`config.mk`:
```
export PLATFORM = ihp-sg13g2
export DESIGN_NAME = writeback_ctrl_flat
export DESIGN_NICKNAME = d
export VERILOG_FILES = /design/src/rtl/writeback_ctrl_if.sv /design/src/rtl/writeback_ctrl.sv /design/src/flat_wrapper.sv
export SDC_FILE = /design/constraint.sdc
export NUM_CORES = 1
export LEC_CHECK = 0
export ABC_CLOCK_PERIOD_IN_PS = 1100
export BUFFER_PORTS_ARGS = -buffer_cell sg13g2_buf_2
export CAP_MARGIN = 20
export CORE_ASPECT_RATIO = 1.75
export CORE_MARGIN = 30
export CORE_UTILIZATION = 45
export DETAILED_ROUTE_END_ITERATION = 6
export PLACE_DENSITY = 0.71
export SYNTH_ARGS = -nofsm -noshare
export SYNTH_HDL_FRONTEND = slang
export SYNTH_SLANG_ARGS = --single-unit
```
`constraint.sdc`:
```
create_clock -name clk -period 1.1 [get_ports clk]
set_input_delay 0.055 -clock clk [delete_from_list [all_inputs] [get_ports clk]]
set_output_delay 0.055 -clock clk [all_outputs]
set_load 0.005 [all_outputs]
```
`src/rtl/writeback_ctrl_if.sv`:
```
// rtl/writeback_ctrl_if.sv - producer, issue, query and register-file write-port signals of writeback_ctrl
interface writeback_ctrl_if #(
    parameter int XLEN = 32
);
    logic            alu_valid;
    logic            alu_ready;
    logic [4:0]      alu_rd;
    logic [XLEN-1:0] alu_data;
    logic            mem_valid;
    logic            mem_ready;
    logic [4:0]      mem_rd;
    logic [XLEN-1:0] mem_data;
    logic            issue_valid;
    logic [4:0]      issue_rd;
    logic [4:0]      regaddr1;
    logic [4:0]      regaddr2;
    logic            busy1;
    logic            busy2;
    logic            write_enable;
    logic [4:0]      write;
    logic [XLEN-1:0] data;

    modport slave (
        input  alu_valid, alu_rd, alu_data,
        input  mem_valid, mem_rd, mem_data,
        input  issue_valid, issue_rd, regaddr1, regaddr2,
        output alu_ready, mem_ready, busy1, busy2,
        output write_enable, write, data
    );

    modport master (
        output alu_valid, alu_rd, alu_data,
        output mem_valid, mem_rd, mem_data,
        output issue_valid, issue_rd, regaddr1, regaddr2,
        input  alu_ready, mem_ready, busy1, busy2,
        input  write_enable, write, data
    );
endinterface

```
`src/rtl/writeback_ctrl.sv`:
```
// rtl/writeback_ctrl.sv - ALU/MEM writeback arbiter with registered write port and busy scoreboard
module writeback_ctrl #(
    parameter int XLEN         = 32,
    parameter int STARVE_LIMIT = 4
) (
    input  logic             clk,
    input  logic             rst_n,
    writeback_ctrl_if.slave  bus
);
    localparam int CW = $clog2(STARVE_LIMIT + 1);

    logic [CW-1:0]   starve_cnt;
    logic [CW-1:0]   starve_nxt;
    logic            force_alu;
    logic            grant_valid;
    logic [4:0]      grant_rd;
    logic [XLEN-1:0] grant_data;
    logic [31:0]     busy;
    logic [31:0]     busy_nxt;

    // MEM wins by default; a long-blocked ALU result is let through once.
    assign force_alu     = (starve_cnt == CW'(STARVE_LIMIT));
    assign bus.mem_ready = bus.mem_valid & ~force_alu;
    assign bus.alu_ready = bus.alu_valid & (~bus.mem_valid | force_alu);

    assign bus.busy1 = busy[bus.regaddr1];
    assign bus.busy2 = busy[bus.regaddr2];

    always_comb begin
        grant_valid = bus.alu_ready | bus.mem_ready;
        grant_rd    = bus.mem_rd;
        grant_data  = bus.mem_data;
        if (bus.alu_ready) begin
            grant_rd   = bus.alu_rd;
            grant_data = bus.alu_data;
        end
    end

    always_comb begin
        starve_nxt = '0;
        if (bus.alu_valid & bus.mem_valid & bus.mem_ready)
            starve_nxt = starve_cnt + CW'(1);
    end

    // Clear on commit, then set on issue so a new producer overrides the retiring one.
    always_comb begin
        busy_nxt = busy;
        if (bus.write_enable)
            busy_nxt[bus.write] = 1'b0;
        if (bus.issue_valid && bus.issue_rd != 5'd0)
            busy_nxt[bus.issue_rd] = 1'b1;
        busy_nxt[0] = 1'b0;
    end

    always_ff @(posedge clk or negedge rst_n) begin
        if (!rst_n) begin
            starve_cnt       <= '0;
            busy             <= '0;
            bus.write_enable <= 1'b0;
            bus.write        <= 5'd0;
            bus.data         <= '0;
        end else begin
            starve_cnt       <= starve_nxt;
            busy             <= busy_nxt;
            bus.write_enable <= grant_valid & (grant_rd != 5'd0);
            if (grant_valid) begin
                bus.write <= grant_rd;
                bus.data  <= grant_data;
            end
        end
    end
endmodule

```
`src/flat_wrapper.sv`:
```
// flat-port wrapper written by rule: the top's interface ports become plain ports
module writeback_ctrl_flat 
#(
    parameter int XLEN         = 32,
    parameter int STARVE_LIMIT = 4
)
  (clk, rst_n, bus_alu_valid, bus_alu_rd, bus_alu_data, bus_mem_valid, bus_mem_rd, bus_mem_data, bus_issue_valid, bus_issue_rd, bus_regaddr1, bus_regaddr2, bus_alu_ready, bus_mem_ready, bus_busy1, bus_busy2, bus_write_enable, bus_write, bus_data);
  writeback_ctrl_if #(.XLEN(XLEN)) bus_i ();
  input  logic clk;
  input  logic rst_n;
  input wire logic [$bits(bus_i.alu_valid)-1:0] bus_alu_valid;
  input wire logic [$bits(bus_i.alu_rd)-1:0] bus_alu_rd;
  input wire logic [$bits(bus_i.alu_data)-1:0] bus_alu_data;
  input wire logic [$bits(bus_i.mem_valid)-1:0] bus_mem_valid;
  input wire logic [$bits(bus_i.mem_rd)-1:0] bus_mem_rd;
  input wire logic [$bits(bus_i.mem_data)-1:0] bus_mem_data;
  input wire logic [$bits(bus_i.issue_valid)-1:0] bus_issue_valid;
  input wire logic [$bits(bus_i.issue_rd)-1:0] bus_issue_rd;
  input wire logic [$bits(bus_i.regaddr1)-1:0] bus_regaddr1;
  input wire logic [$bits(bus_i.regaddr2)-1:0] bus_regaddr2;
  output wire logic [$bits(bus_i.alu_ready)-1:0] bus_alu_ready;
  output wire logic [$bits(bus_i.mem_ready)-1:0] bus_mem_ready;
  output wire logic [$bits(bus_i.busy1)-1:0] bus_busy1;
  output wire logic [$bits(bus_i.busy2)-1:0] bus_busy2;
  output wire logic [$bits(bus_i.write_enable)-1:0] bus_write_enable;
  output wire logic [$bits(bus_i.write)-1:0] bus_write;
  output wire logic [$bits(bus_i.data)-1:0] bus_data;
  assign bus_i.alu_valid = bus_alu_valid;
  assign bus_i.alu_rd = bus_alu_rd;
  assign bus_i.alu_data = bus_alu_data;
  assign bus_i.mem_valid = bus_mem_valid;
  assign bus_i.mem_rd = bus_mem_rd;
  assign bus_i.mem_data = bus_mem_data;
  assign bus_i.issue_valid = bus_issue_valid;
  assign bus_i.issue_rd = bus_issue_rd;
  assign bus_i.regaddr1 = bus_regaddr1;
  assign bus_i.regaddr2 = bus_regaddr2;
  assign bus_alu_ready = bus_i.alu_ready;
  assign bus_mem_ready = bus_i.mem_ready;
  assign bus_busy1 = bus_i.busy1;
  assign bus_busy2 = bus_i.busy2;
  assign bus_write_enable = bus_i.write_enable;
  assign bus_write = bus_i.write;
  assign bus_data = bus_i.data;
  writeback_ctrl #(.XLEN(XLEN), .STARVE_LIMIT(STARVE_LIMIT)) u_core (.clk(clk), .rst_n(rst_n), .bus(bus_i));
endmodule
```
==> impl_metrics.py, run 1 <==
metrics = {
    "yosys": {
        "ys_seq_area_share_pct": 47.4,
        "avgSynthCellArea_um2": 16.4,
        "synthTopCellsByCount": "75 x a21oi_1, 72 x dfrbpq_1, 68 x o21ai_1",
        "yosysWarnings": 1,
        "ys_seq_elements": 72,
        "synth_cell_types": 30,
        "synth_nets": 548,
        "synth_area_leaders": "dfrbpq_1 47%, a21oi_1 9.1%, o21ai_1 8.3%",
        "yosys.area.top_type_share_pct": 47.4,
        "netlist_area_um2": 7440,
        "synth_area_leader_cell": "dfrbpq_1",
        "synth_flop_cell": "dfrbpq_1",
        "yosys.cell_count.top_type": "a21oi_1",
        "synthCells": 454,
    },
    "finish": {
        "nNetsFinal": 770,
        "num_antenna_cells": 0,
        "design_area_um2": 10300,
        "postLayoutCoreUtil_pct": 63.8,
        "seqCellArea_um2": 3560,
        "fillCellCount": 778,
        "drive_above_1_share_pct": 29.2,
        "area_growth_pct": 38.1,
        "multi_input_area_um2": 3400,
        "instances_no_fill": 682,
    },
    "grt": {
        "first_global_vias": 4193,
        "grt_max_degree": 17,
        "grt_overflow": 0,
        "grtUsageTotal_pct": 8.14,
        "antenna_found_initial": 0,
        "grt_pass1_wl_mm": 31.4,
    },
    "drt": {
        "drc_errors": 0,
        "drtAntennaViolNets": 0,
        "first_iter_violations": 282,
        "wl_metal4_mm": 1.50,
        "viasPerCell": 6.22,
        "wl_per_cell_um": 31.2,
        "finalWirelength_mm": 21.3,
        "highest_layer": "Metal4",
        "first_pass_iters": 4,
        "wl_metal3_mm": 9.33,
        "via_count": 4240,
        "metal2_length_mm": 10.5,
    },
    "worst_setup_path": {
        "cp-end-kind": "primary output",
        "critical_path.slowest_cell": "mux4_1",
        "worst-path-buf-inv": 1,
        "worstPathRequired_ns": 1.04,
        "crit_chain": "mux4_1 > nor2_2 > nor4_2 > or4_1 > buf_2",
        "path_delay_family": "simple AND/OR/NAND/NOR gates",
        "max_stage_delay_ns": 0.22,
        "r2r-end": "u_core.bus.data[2]",
        "reg2reg_depth": 8,
        "crit_arrival_ns": 1.10,
        "r2r_start": "u_core.starve_cnt[1]",
        "start_kind": "flip-flop",
        "critPathKind": "reg -> out",
        "r2r_slack_ns": 0.10,
        "cp_max_fo": 3,
    },
    "power": {
        "p_leak_nw": 461,
        "p_total_w": 0.00890,
        "power.density_nw_per_um2": 866,
        "vdd_drop_max_mv": 13.0,
    },
    "placed_design": {
        "placed_area_um2": 8640,
        "dpl.cell_count": 607,
        "hpwl_mm": 16.8,
        "routabilityCongestion": 0.608,
        "numPortBuffers": 135,
    },
    "timing": {
        "drv_fanout": 1,
        "hold_viol": 0,
        "worstMarginPinSlew_ns": 0.273,
        "fin_crit_sh_pct": 105,
        "slew_violations": 0,
        "rsz0062_at_grt": "true",
        "fin_tns_setup_ns": -0.109,
        "clock.fmax_ghz": 0.864,
        "worst_slack_ns": -0.0570,
        "setup_viol": 2,
        "slew_headroom_pct": 89.1,
        "period_minus_slack_ns": 1.16,
        "clock_skew_ns": 0.0112,
    },
    "clock_tree": {
        "clock_latency_ns": 0.30,
        "clk_pin_slew_ns": 0.03,
        "clockBufferDepth": 2,
        "clockRootBuffer": "buf_8",
        "cts_htree_levels": 4,
        "cts_buffers": 17,
        "cts_tree": "done",
        "cts.sinks": 72,
    },
    "die": {
        "start_util_pct": 46.2,
        "rows": 44,
        "die-area_um2": 36200,
        "tap_cells": 0,
        "io_pins": 136,
        "die_h_um": 230,
        "die_x_um": 157,
        "core_area_um2": 16100,
    },
    "run": {
        "maxCapViolCount": 0,
    },
    "outcome": {
        "status": "finished, violations left",
        "violations": "max-fanout violations, negative setup slack",
    },
    "min_path": {
        "hp-class": "in -> async",
    },
}
[per-layer routing]
layer / track usage, % / vias up
Metal3: 12.4 / 213
Metal1: - / 2093
Metal4: 0.430 / 0
Metal2: 20.6 / 1934
Metal5: 0 / -
[stage by stage]
stage	hold slack (ns)	setup slack, ns
6_report	0.0174	-0.0570
2_1_floorplan	0.149	0.316
5_1_grt	0.00195	-0.125
4_1_cts	0.00215	-0.0721
3_5_place_dp	0.236	0.0911
3_3_place_gp	0.231	0.127
[repair_timing]
action                                  in CTS  in global routing
hold buffers                                40                  0
endpoints found under the setup margin       4                 31
setup buffers                                8                  2
pin swaps                                    5                  4
gates resized for setup                     18                 16
endpoints found under the hold margin       41                  0
[placed cells by master, fill, tap and decap left out, types with 2 or more instances in the layout]
master,n
mux4_1,5
nand2_1,13
nand3b_1,6
nor2_1,47
nor4_1,8
buf_8,8
a21oi_1,75
and2_1,38
dfrbpq_2,17
and4_1,2
dlygate4sd3_1,40
a221oi_1,2
nor3_2,2
mux2_1,17
inv_1,11
buf_2,146
nor2b_1,12
buf_1,46
nand3_1,6
or4_1,2
or2_1,5
buf_16,16
nor2_2,4
buf_4,2
o21ai_1,68
dfrbpq_1,55
nand2b_1,17
nor3_1,5
[kinds of logic after synthesis]
logic type	share of synthesized area, %
AO/OA/AOI/OAI	17.8
XOR/XNOR	0.390
flip-flops	47.4
multiplexers	6.70
AND/OR/NAND/NOR	20.3
buffers and inverters	7.38
[flip-flops by register name, summed over array words and instances, names as in the netlist]
signal / flops
u_core.bus.data: 32
u_core.busy: 31
u_core.bus.write: 5
u_core.starve_cnt: 3
u_core.bus.write_enable: 1
[how the worst max path moves through the flow]
stage | depth (start not counted) | to | startpoint
final | 5 | bus_busy1 | u_core.busy[28]
after global routing | 5 | bus_busy1 | u_core.busy[1]
after CTS | 5 | bus_busy2 | u_core.busy[21]
after detailed placement | 7 | u_core.bus.data[2] | u_core.starve_cnt[1]
after global placement | 7 | bus_busy1 | bus_regaddr1[0]
after floorplan | 5 | u_core.busy[24] | u_core.bus.write_enable
[final cells by class]
type,count,share of cell area (%)
Sequential cell,72,34.6
Clock buffer,17,7.29
Timing Repair Buffer,241,24.4
Clock inverter,8,0.423
Multi-Input combinational cell,340,33.1
Inverter,4,0.265
[report_power, final]
| part | switching (W) | internal (W) | total (W) |
|---|---|---|---|
| clock network | 0.000880 | 0.00219 | 0.00307 |
| logic | 0.000627 | 0.000710 | 0.00134 |
| registers | 0.000298 | 0.00419 | 0.00449 |
[worst register-to-register path, stage by stage (launching register included)]
cell and delay, ns:
dfrbpq_2 0.18, nand2b_1 0.08, o21ai_1 0.11, buf_4 0.14
buf_8 0.09, buf_8 0.08, buf_4 0.10, nor2_1 0.04
a21oi_1 0.07
No activity file was read; power rests on OpenSTA's default activity.
==> run 2: changes to the inputs <==
--- a/config.mk
+++ b/config.mk
@@ -5,6 +5,7 @@
 export SDC_FILE = /design/constraint.sdc
 export NUM_CORES = 1
 export LEC_CHECK = 0
+export ABC_AREA = 1
 export ABC_CLOCK_PERIOD_IN_PS = 1100
 export BUFFER_PORTS_ARGS = -buffer_cell sg13g2_buf_2
 export CAP_MARGIN = 20
@@ -13,6 +14,7 @@
 export CORE_UTILIZATION = 45
 export DETAILED_ROUTE_END_ITERATION = 6
 export PLACE_DENSITY = 0.71
+export RECOVER_POWER = 25
 export SYNTH_ARGS = -nofsm -noshare
 export SYNTH_HDL_FRONTEND = slang
 export SYNTH_SLANG_ARGS = --single-unit
==> run 2 against run 1 <==
  * The run ends with max-fanout violations unresolved
  * Combinational power rose by 13%
  * Synthesized cell count rose by 13%
  * Register-to-register slack got worse by 0.09 ns
  * First-iteration DRC count rose by 43%
  * Critical endpoint is now bus_alu_ready
  * Highest routed layer is now Metal5
==> impl_metrics.py, run 2 <==
metrics = {
    "yosys": {
        "avgSynthCellArea_um2": 14.2,
        "ys_seq_area_share_pct": 48.2,
        "synth_area_leaders": "dfrbpq_1 48%, o21ai_1 12%, nand2_1 8.8%",
        "synth_nets": 608,
        "yosys.cell_count.top_type": "o21ai_1",
        "synth_area_leader_cell": "dfrbpq_1",
        "synthTopCellsByCount": "93 x o21ai_1, 89 x nand2_1, 72 x dfrbpq_1",
        "yosys.area.top_type_share_pct": 48.2,
        "synth_flop_cell": "dfrbpq_1",
        "synth_cell_types": 22,
        "netlist_area_um2": 7320,
        "ys_seq_elements": 72,
        "synthCells": 514,
        "yosysWarnings": 1,
    },
    "clock_tree": {
        "cts_buffers": 17,
        "clk_pin_slew_ns": 0.03,
        "cts_tree": "done",
        "clockRootBuffer": "buf_8",
        "cts.sinks": 72,
        "clockBufferDepth": 2,
        "clock_latency_ns": 0.29,
        "cts_htree_levels": 4,
    },
    "die": {
        "rows": 44,
        "die_h_um": 229,
        "tap_cells": 0,
        "core_area_um2": 16000,
        "io_pins": 136,
        "die-area_um2": 35800,
        "start_util_pct": 45.9,
        "die_x_um": 156,
    },
    "outcome": {
        "status": "finished, violations left",
        "violations": "max-fanout violations",
    },
    "timing": {
        "slew_violations": 0,
        "fin_crit_sh_pct": 99.2,
        "worst_slack_ns": 0.00905,
        "period_minus_slack_ns": 1.09,
        "setup_viol": 0,
        "hold_slack_ns": 0.0272,
        "slew_headroom_pct": 88.4,
        "clock.fmax_ghz": 0.917,
        "rsz0062_at_grt": "true",
        "clock_skew_ns": 0.00614,
        "drv_fanout": 1,
        "worstMarginPinSlew_ns": 0.291,
        "hold_viol": 0,
    },
    "finish": {
        "nNetsFinal": 871,
        "largest_register": "u_core.bus.data",
        "drive_above_1_share_pct": 26.3,
        "fillCellCount": 740,
        "layout_common_cells": "125 x buf_2, 93 x o21ai_1, 85 x nand2_1",
        "largest_reg_flops": 32,
        "reg_top3": "u_core.bus.data (32), u_core.busy (31), u_core.bus.write (5)",
        "layout_commonest_cell": "buf_2",
        "seqCellArea_um2": 3570,
        "area_growth_pct": 47.3,
        "multi_input_area_um2": 3020,
        "num_antenna_cells": 0,
    },
    "power": {
        "switching_share_pct": 21.7,
        "pwr-share-seq_pct": 50.1,
        "p_clk_share_pct": 33.5,
        "p_total_w": 0.00923,
        "p_sw_w": 0.00200,
        "intPower_w": 0.00723,
        "pwr-share-comb_pct": 16.4,
        "vdd_drop_max_mv": 9.32,
        "power.density_nw_per_um2": 856,
        "p_leak_nw": 429,
    },
    "grt": {
        "grt_max_degree": 17,
        "grtUsageTotal_pct": 8.94,
        "grt_overflow": 0,
        "first_global_vias": 4498,
        "antenna_found_initial": 0,
        "grt_pass1_wl_mm": 34.2,
    },
    "drt": {
        "drc_errors": 0,
        "viasPerCell": 6.34,
        "finalWirelength_mm": 24.8,
        "first_pass_iters": 4,
        "drtAntennaViolNets": 0,
        "via_count": 4962,
        "wl_per_cell_um": 31.7,
        "first_iter_violations": 403,
    },
    "worst_setup_path": {
        "crit_arrival_ns": 1.04,
        "max_stage_delay_ns": 0.19,
        "cp_max_fo": 6,
        "start_kind": "flip-flop",
        "critPathKind": "reg -> out",
        "crit_top_cell": "nand2_2",
        "crit_chain": "nor2_2 > nand2_2 > nand2_2 > nand2_2 > inv_4 > buf_8 > buf_16 > buf_8",
        "cp-end-kind": "primary output",
        "worstPathRequired_ns": 1.04,
        "critical_path.slowest_cell": "dfrbpq_2",
    },
    "placed_design": {
        "hpwl_mm": 16.7,
        "place_ws_ns": 0.00514,
        "routabilityCongestion": 0.633,
        "numPortBuffers": 135,
    },
    "min_path": {
        "hp-class": "in -> reg",
    },
    "run": {
        "maxCapViolCount": 0,
    },
}
## run 2: cell count changes after synthesis, moves of 10 or more
cell     previous run  this run
a21oi_1            75         8
nand2_2             1        11
nand3_1             6        55
and2_1             38         0
o21ai_1            68        93
mux2_1             17         0
nand2_1            13        89
nor2_1             51        22
a22oi_1             0        32
inv_1               4        66
## run 2: timing repair
item / CTS / global route
endpoints found under the setup margin: 4 / 24
hold buffers: 66 / 0
setup buffers: 5 / 22
endpoints found under the hold margin: 34 / 0
pin swaps: 7 / 19
resized for setup: 14 / 39
## run 2: worst paths after layout
path                                       from                      end  slack (ns)  depth (start not counted)
setup / recovery           u_core.starve_cnt[0]            bus_alu_ready       0.009                          8
hold / removal                  bus_issue_rd[0]          u_core.busy[20]        0.03                          4
setup reg to reg           u_core.starve_cnt[0]  u_core.bus.write_enable       0.009                         11
hold reg to reg                  u_core.busy[5]           u_core.busy[5]        0.29                          2
max in group asynchronous                 rst_n      u_core.bus.write[1]        0.08                          4
min in group asynchronous                 rst_n          u_core.busy[20]        0.45                          2
## run 2: power by group through the flow
stage          Sequential [W]  Clock (W)  Combinational [W]
5_1_grt               0.00468    0.00324            0.00167
6_report              0.00462    0.00309            0.00151
3_3_place_gp          0.00457          0            0.00118
2_1_floorplan         0.00447          0           0.000755
4_1_cts               0.00458    0.00311            0.00138
3_5_place_dp          0.00458          0            0.00121
## run 2: area by class of cell
| class | instances | area share [%] |
|---|---|---|
| Clock inverter | 8 | 0.404 |
| Timing Repair Buffer | 273 | 27.6 |
| Sequential cell | 72 | 33.1 |
| Multi-Input combinational cell | 340 | 28.0 |
| Clock buffer | 17 | 6.95 |
| Inverter | 73 | 3.92 |
## run 2: metal layers
metal   GRT usage (%)  wire (um)  vias up
Metal1              -          -     2298
Metal2           22.7      11700     2299
Metal3           13.3      10400      359
Metal4          0.904       2650        6
Metal5              0         37        -
## run 2: kinds of logic (layout without fill, tap and decap cells)
family,count (synthesis),after routing,share of synthesized area (%)
AND/OR/NAND/NOR,206,206,23.4
AO/OA/AOI/OAI,133,133,17.3
buffers and inverters,102,371,11.0
flip-flops,72,72,48.2
XOR/XNOR,1,1,0.198
## run 2: metrics by stage
| step | utilization [%] | TNS (ns) | cell area [um^2] | instances |
|---|---|---|---|---|
| floorplan | - | 0 | 7320 | 514 |
| global placement | 53.6 | 0 | 8550 | 666 |
| detailed placement | 53.6 | 0 | 8550 | 666 |
| CTS | 65.8 | -0.0151 | 10500 | 762 |
| global route | 67.5 | -0.351 | 10800 | 783 |
| finish | 67.5 | 0 | 10800 | 783 |
## run 2: critical path, delay by kind of cell (launching register included)
family / cells / cell delay, ns
buf+inv: 4 / 0.26
simple gates: 4 / 0.29
flops: 1 / 0.19
==> run 3: changes to the inputs <==
--- a/config.mk
+++ b/config.mk
@@ -9,9 +9,9 @@
 export ABC_CLOCK_PERIOD_IN_PS = 1100
 export BUFFER_PORTS_ARGS = -buffer_cell sg13g2_buf_2
 export CAP_MARGIN = 20
-export CORE_ASPECT_RATIO = 1.75
 export CORE_MARGIN = 30
 export CORE_UTILIZATION = 45
+export CTS_CLUSTER_SIZE = 6
 export DETAILED_ROUTE_END_ITERATION = 6
 export PLACE_DENSITY = 0.71
 export RECOVER_POWER = 25
==> run 3 against run 2 <==
  * Register-to-register slack improved by 0.02 ns
  * Cell count rose by 1.5%
  * Maximum frequency down 4.2%
  * Non-clock buffer count increased by 12
  * Clock power down 41%
  * The flow finishes with violations (max-fanout violations, negative setup slack)
  * Setup slack worse by 0.048 ns
  * Utilization fell by 0.14 points
  * First-iteration DRC count rose by 13%
  * Power down 13%
  * Sequential power barely moved
  * Clock-buffer cell count is the same
==> impl_metrics.py, run 3 (synthesis results as in run 2) <==
metrics = {
    "drt": {
        "finalWirelength_mm": 24.2,
        "metal2_length_mm": 12.2,
        "wl_per_cell_um": 30.4,
        "first_pass_iters": 4,
        "drtAntennaViolNets": 0,
        "first_iter_violations": 457,
        "via_count": 4985,
        "drc_errors": 0,
        "viasPerCell": 6.27,
        "wl_metal4_mm": 2.48,
        "wl_metal3_mm": 9.49,
    },
    "finish": {
        "reg_top3": "u_core.bus.data (32), u_core.busy (31), u_core.bus.write (5)",
        "design_area_um2": 10700,
        "area_growth_pct": 46.0,
        "layout_commonest_cell": "buf_2",
        "fillCellCount": 724,
        "instances_no_fill": 795,
        "largest_register": "u_core.bus.data",
        "nNetsFinal": 883,
        "seqCellArea_um2": 3570,
        "num_antenna_cells": 0,
        "layout_common_cells": "140 x buf_2, 93 x o21ai_1, 82 x nand2_1",
        "drive_above_1_share_pct": 29.2,
        "multi_input_area_um2": 3040,
        "largest_reg_flops": 32,
    },
    "grt": {
        "first_global_vias": 4608,
        "antenna_found_initial": 0,
        "grt_max_degree": 17,
        "grt_pass1_wl_mm": 34.3,
        "grt_overflow": 0,
        "grtUsageTotal_pct": 8.70,
    },
    "placed_design": {
        "numPortBuffers": 135,
        "routabilityCongestion": 0.602,
        "hpwl_mm": 16.6,
        "dpl.cell_count": 664,
        "placed_area_um2": 8590,
    },
    "die": {
        "rows": 33,
        "core_area_um2": 15900,
        "start_util_pct": 46.1,
        "die-area_um2": 35200,
        "tap_cells": 0,
        "die_h_um": 188,
        "die_x_um": 188,
        "io_pins": 136,
    },
    "clock_tree": {
        "cts_tree": "done",
        "cts_buffers": 17,
        "clockRootBuffer": "buf_4",
        "clockBufferDepth": 2,
        "cts_htree_levels": 4,
        "clock_latency_ns": 0.33,
        "clk_pin_slew_ns": 0.03,
        "cts.sinks": 72,
    },
    "power": {
        "power.density_nw_per_um2": 751,
        "p_total_w": 0.00803,
        "p_leak_nw": 425,
        "vdd_drop_max_mv": 35.3,
    },
    "run": {
        "maxCapViolCount": 0,
    },
    "timing": {
        "slew_violations": 0,
        "period_minus_slack_ns": 1.14,
        "fin_crit_sh_pct": 103,
        "drv_fanout": 1,
        "clock.fmax_ghz": 0.878,
        "rsz0062_at_grt": "true",
        "hold_viol": 0,
        "clock_skew_ns": 0.00459,
        "slew_headroom_pct": 88.8,
        "worstMarginPinSlew_ns": 0.280,
        "setup_viol": 2,
        "worst_slack_ns": -0.0385,
        "hold_slack_ns": 0.00790,
    },
    "min_path": {
        "hold_path_end": "u_core.busy[24]",
        "hp-class": "in -> reg",
        "whs_path_depth": 3,
        "hp-start": "bus_issue_valid",
    },
    "worst_setup_path": {
        "crit_arrival_ns": 1.08,
        "r2r_slack_ns": 0.03,
        "critPathKind": "reg -> out",
        "start_kind": "flip-flop",
        "cp-end-kind": "primary output",
        "reg2reg_depth": 8,
        "cp_max_fo": 3,
        "worstPathRequired_ns": 1.04,
        "r2r_start": "u_core.starve_cnt[0]",
        "r2r-end": "u_core.bus.data[5]",
    },
    "outcome": {
        "status": "finished, violations left",
        "violations": "max-fanout violations, negative setup slack",
    },
}
==> run 3: cell types whose count changed in the layout (fill, tap and decap cells not counted), sizes merged <==
cell,delta
buf,-1
dlygate4sd3,+13
==> run 3: worst max path at each step <==
stage | start | to | slack [ns] | depth (start not counted)
after global routing | u_core.busy[2] | bus_busy2 | -0.12 | 9
after floorplan | u_core.starve_cnt[0] | u_core.bus.write_enable | 0.18 | 12
after global placement | u_core.starve_cnt[0] | u_core.bus.write_enable | 0.10 | 10
final | u_core.busy[2] | bus_busy2 | -0.04 | 9
after detailed placement | u_core.starve_cnt[0] | u_core.bus.data[14] | 0.02 | 9
after CTS | u_core.busy[2] | bus_busy2 | -0.04 | 9
==> run 3: worst max-delay path: stages, from the launching register on <==
cell      delay (ns)
dfrbpq_2        0.19
nor2_1          0.04
nor2_1          0.06
nand2_1         0.08
nand3_1         0.05
nand3_1         0.11
nand2_2         0.06
nand2_2         0.04
nand2_1         0.03
buf_2           0.07
==> run 3: layer usage <==
| metal | share of wire (%) | global-route usage [%] | vias up |
|---|---|---|---|
| Metal5 | 0.18 | 0 | - |
| Metal2 | 50 | 22.8 | 2331 |
| Metal4 | 10 | 1.35 | 6 |
| Metal1 | - | - | 2320 |
| Metal3 | 39 | 12.0 | 328 |
==> run 3: layout make-up <==
class / count / share of cell area (%)
inverter: 73 / 4.00
multi-input combinational: 340 / 28.4
clock inverter: 8 / 0.407
sequential: 72 / 33.4
timing repair buffer: 285 / 30.1
clock buffer: 17 / 3.67
==> run 3: timing repair <==
item / in CTS / in global routing
setup buffers: 11 / 16
gates resized for setup: 31 / 30
hold buffers: 80 / 0
pin swaps: 22 / 24
endpoints found under the setup margin: 5 / 23
hold endpoints to repair: 54 / 0
==> run 3: report_power, final <==
part	switching [W]	total (W)	internal, W
Combinational	0.000800	0.00157	0.000770
Sequential	0.000312	0.00463	0.00432
Clock	0.000714	0.00183	0.00112
==> run 3: stage by stage <==
stage               setup TNS [ns]  worst slack, ns  utilization (%)
CTS                        -0.0662          -0.0395             66.1
global route                -0.408           -0.118             67.4
finish                     -0.0441          -0.0385             67.4
floorplan                        0            0.183                -
detailed placement               0           0.0228             54.1
global placement                 0            0.102             54.1
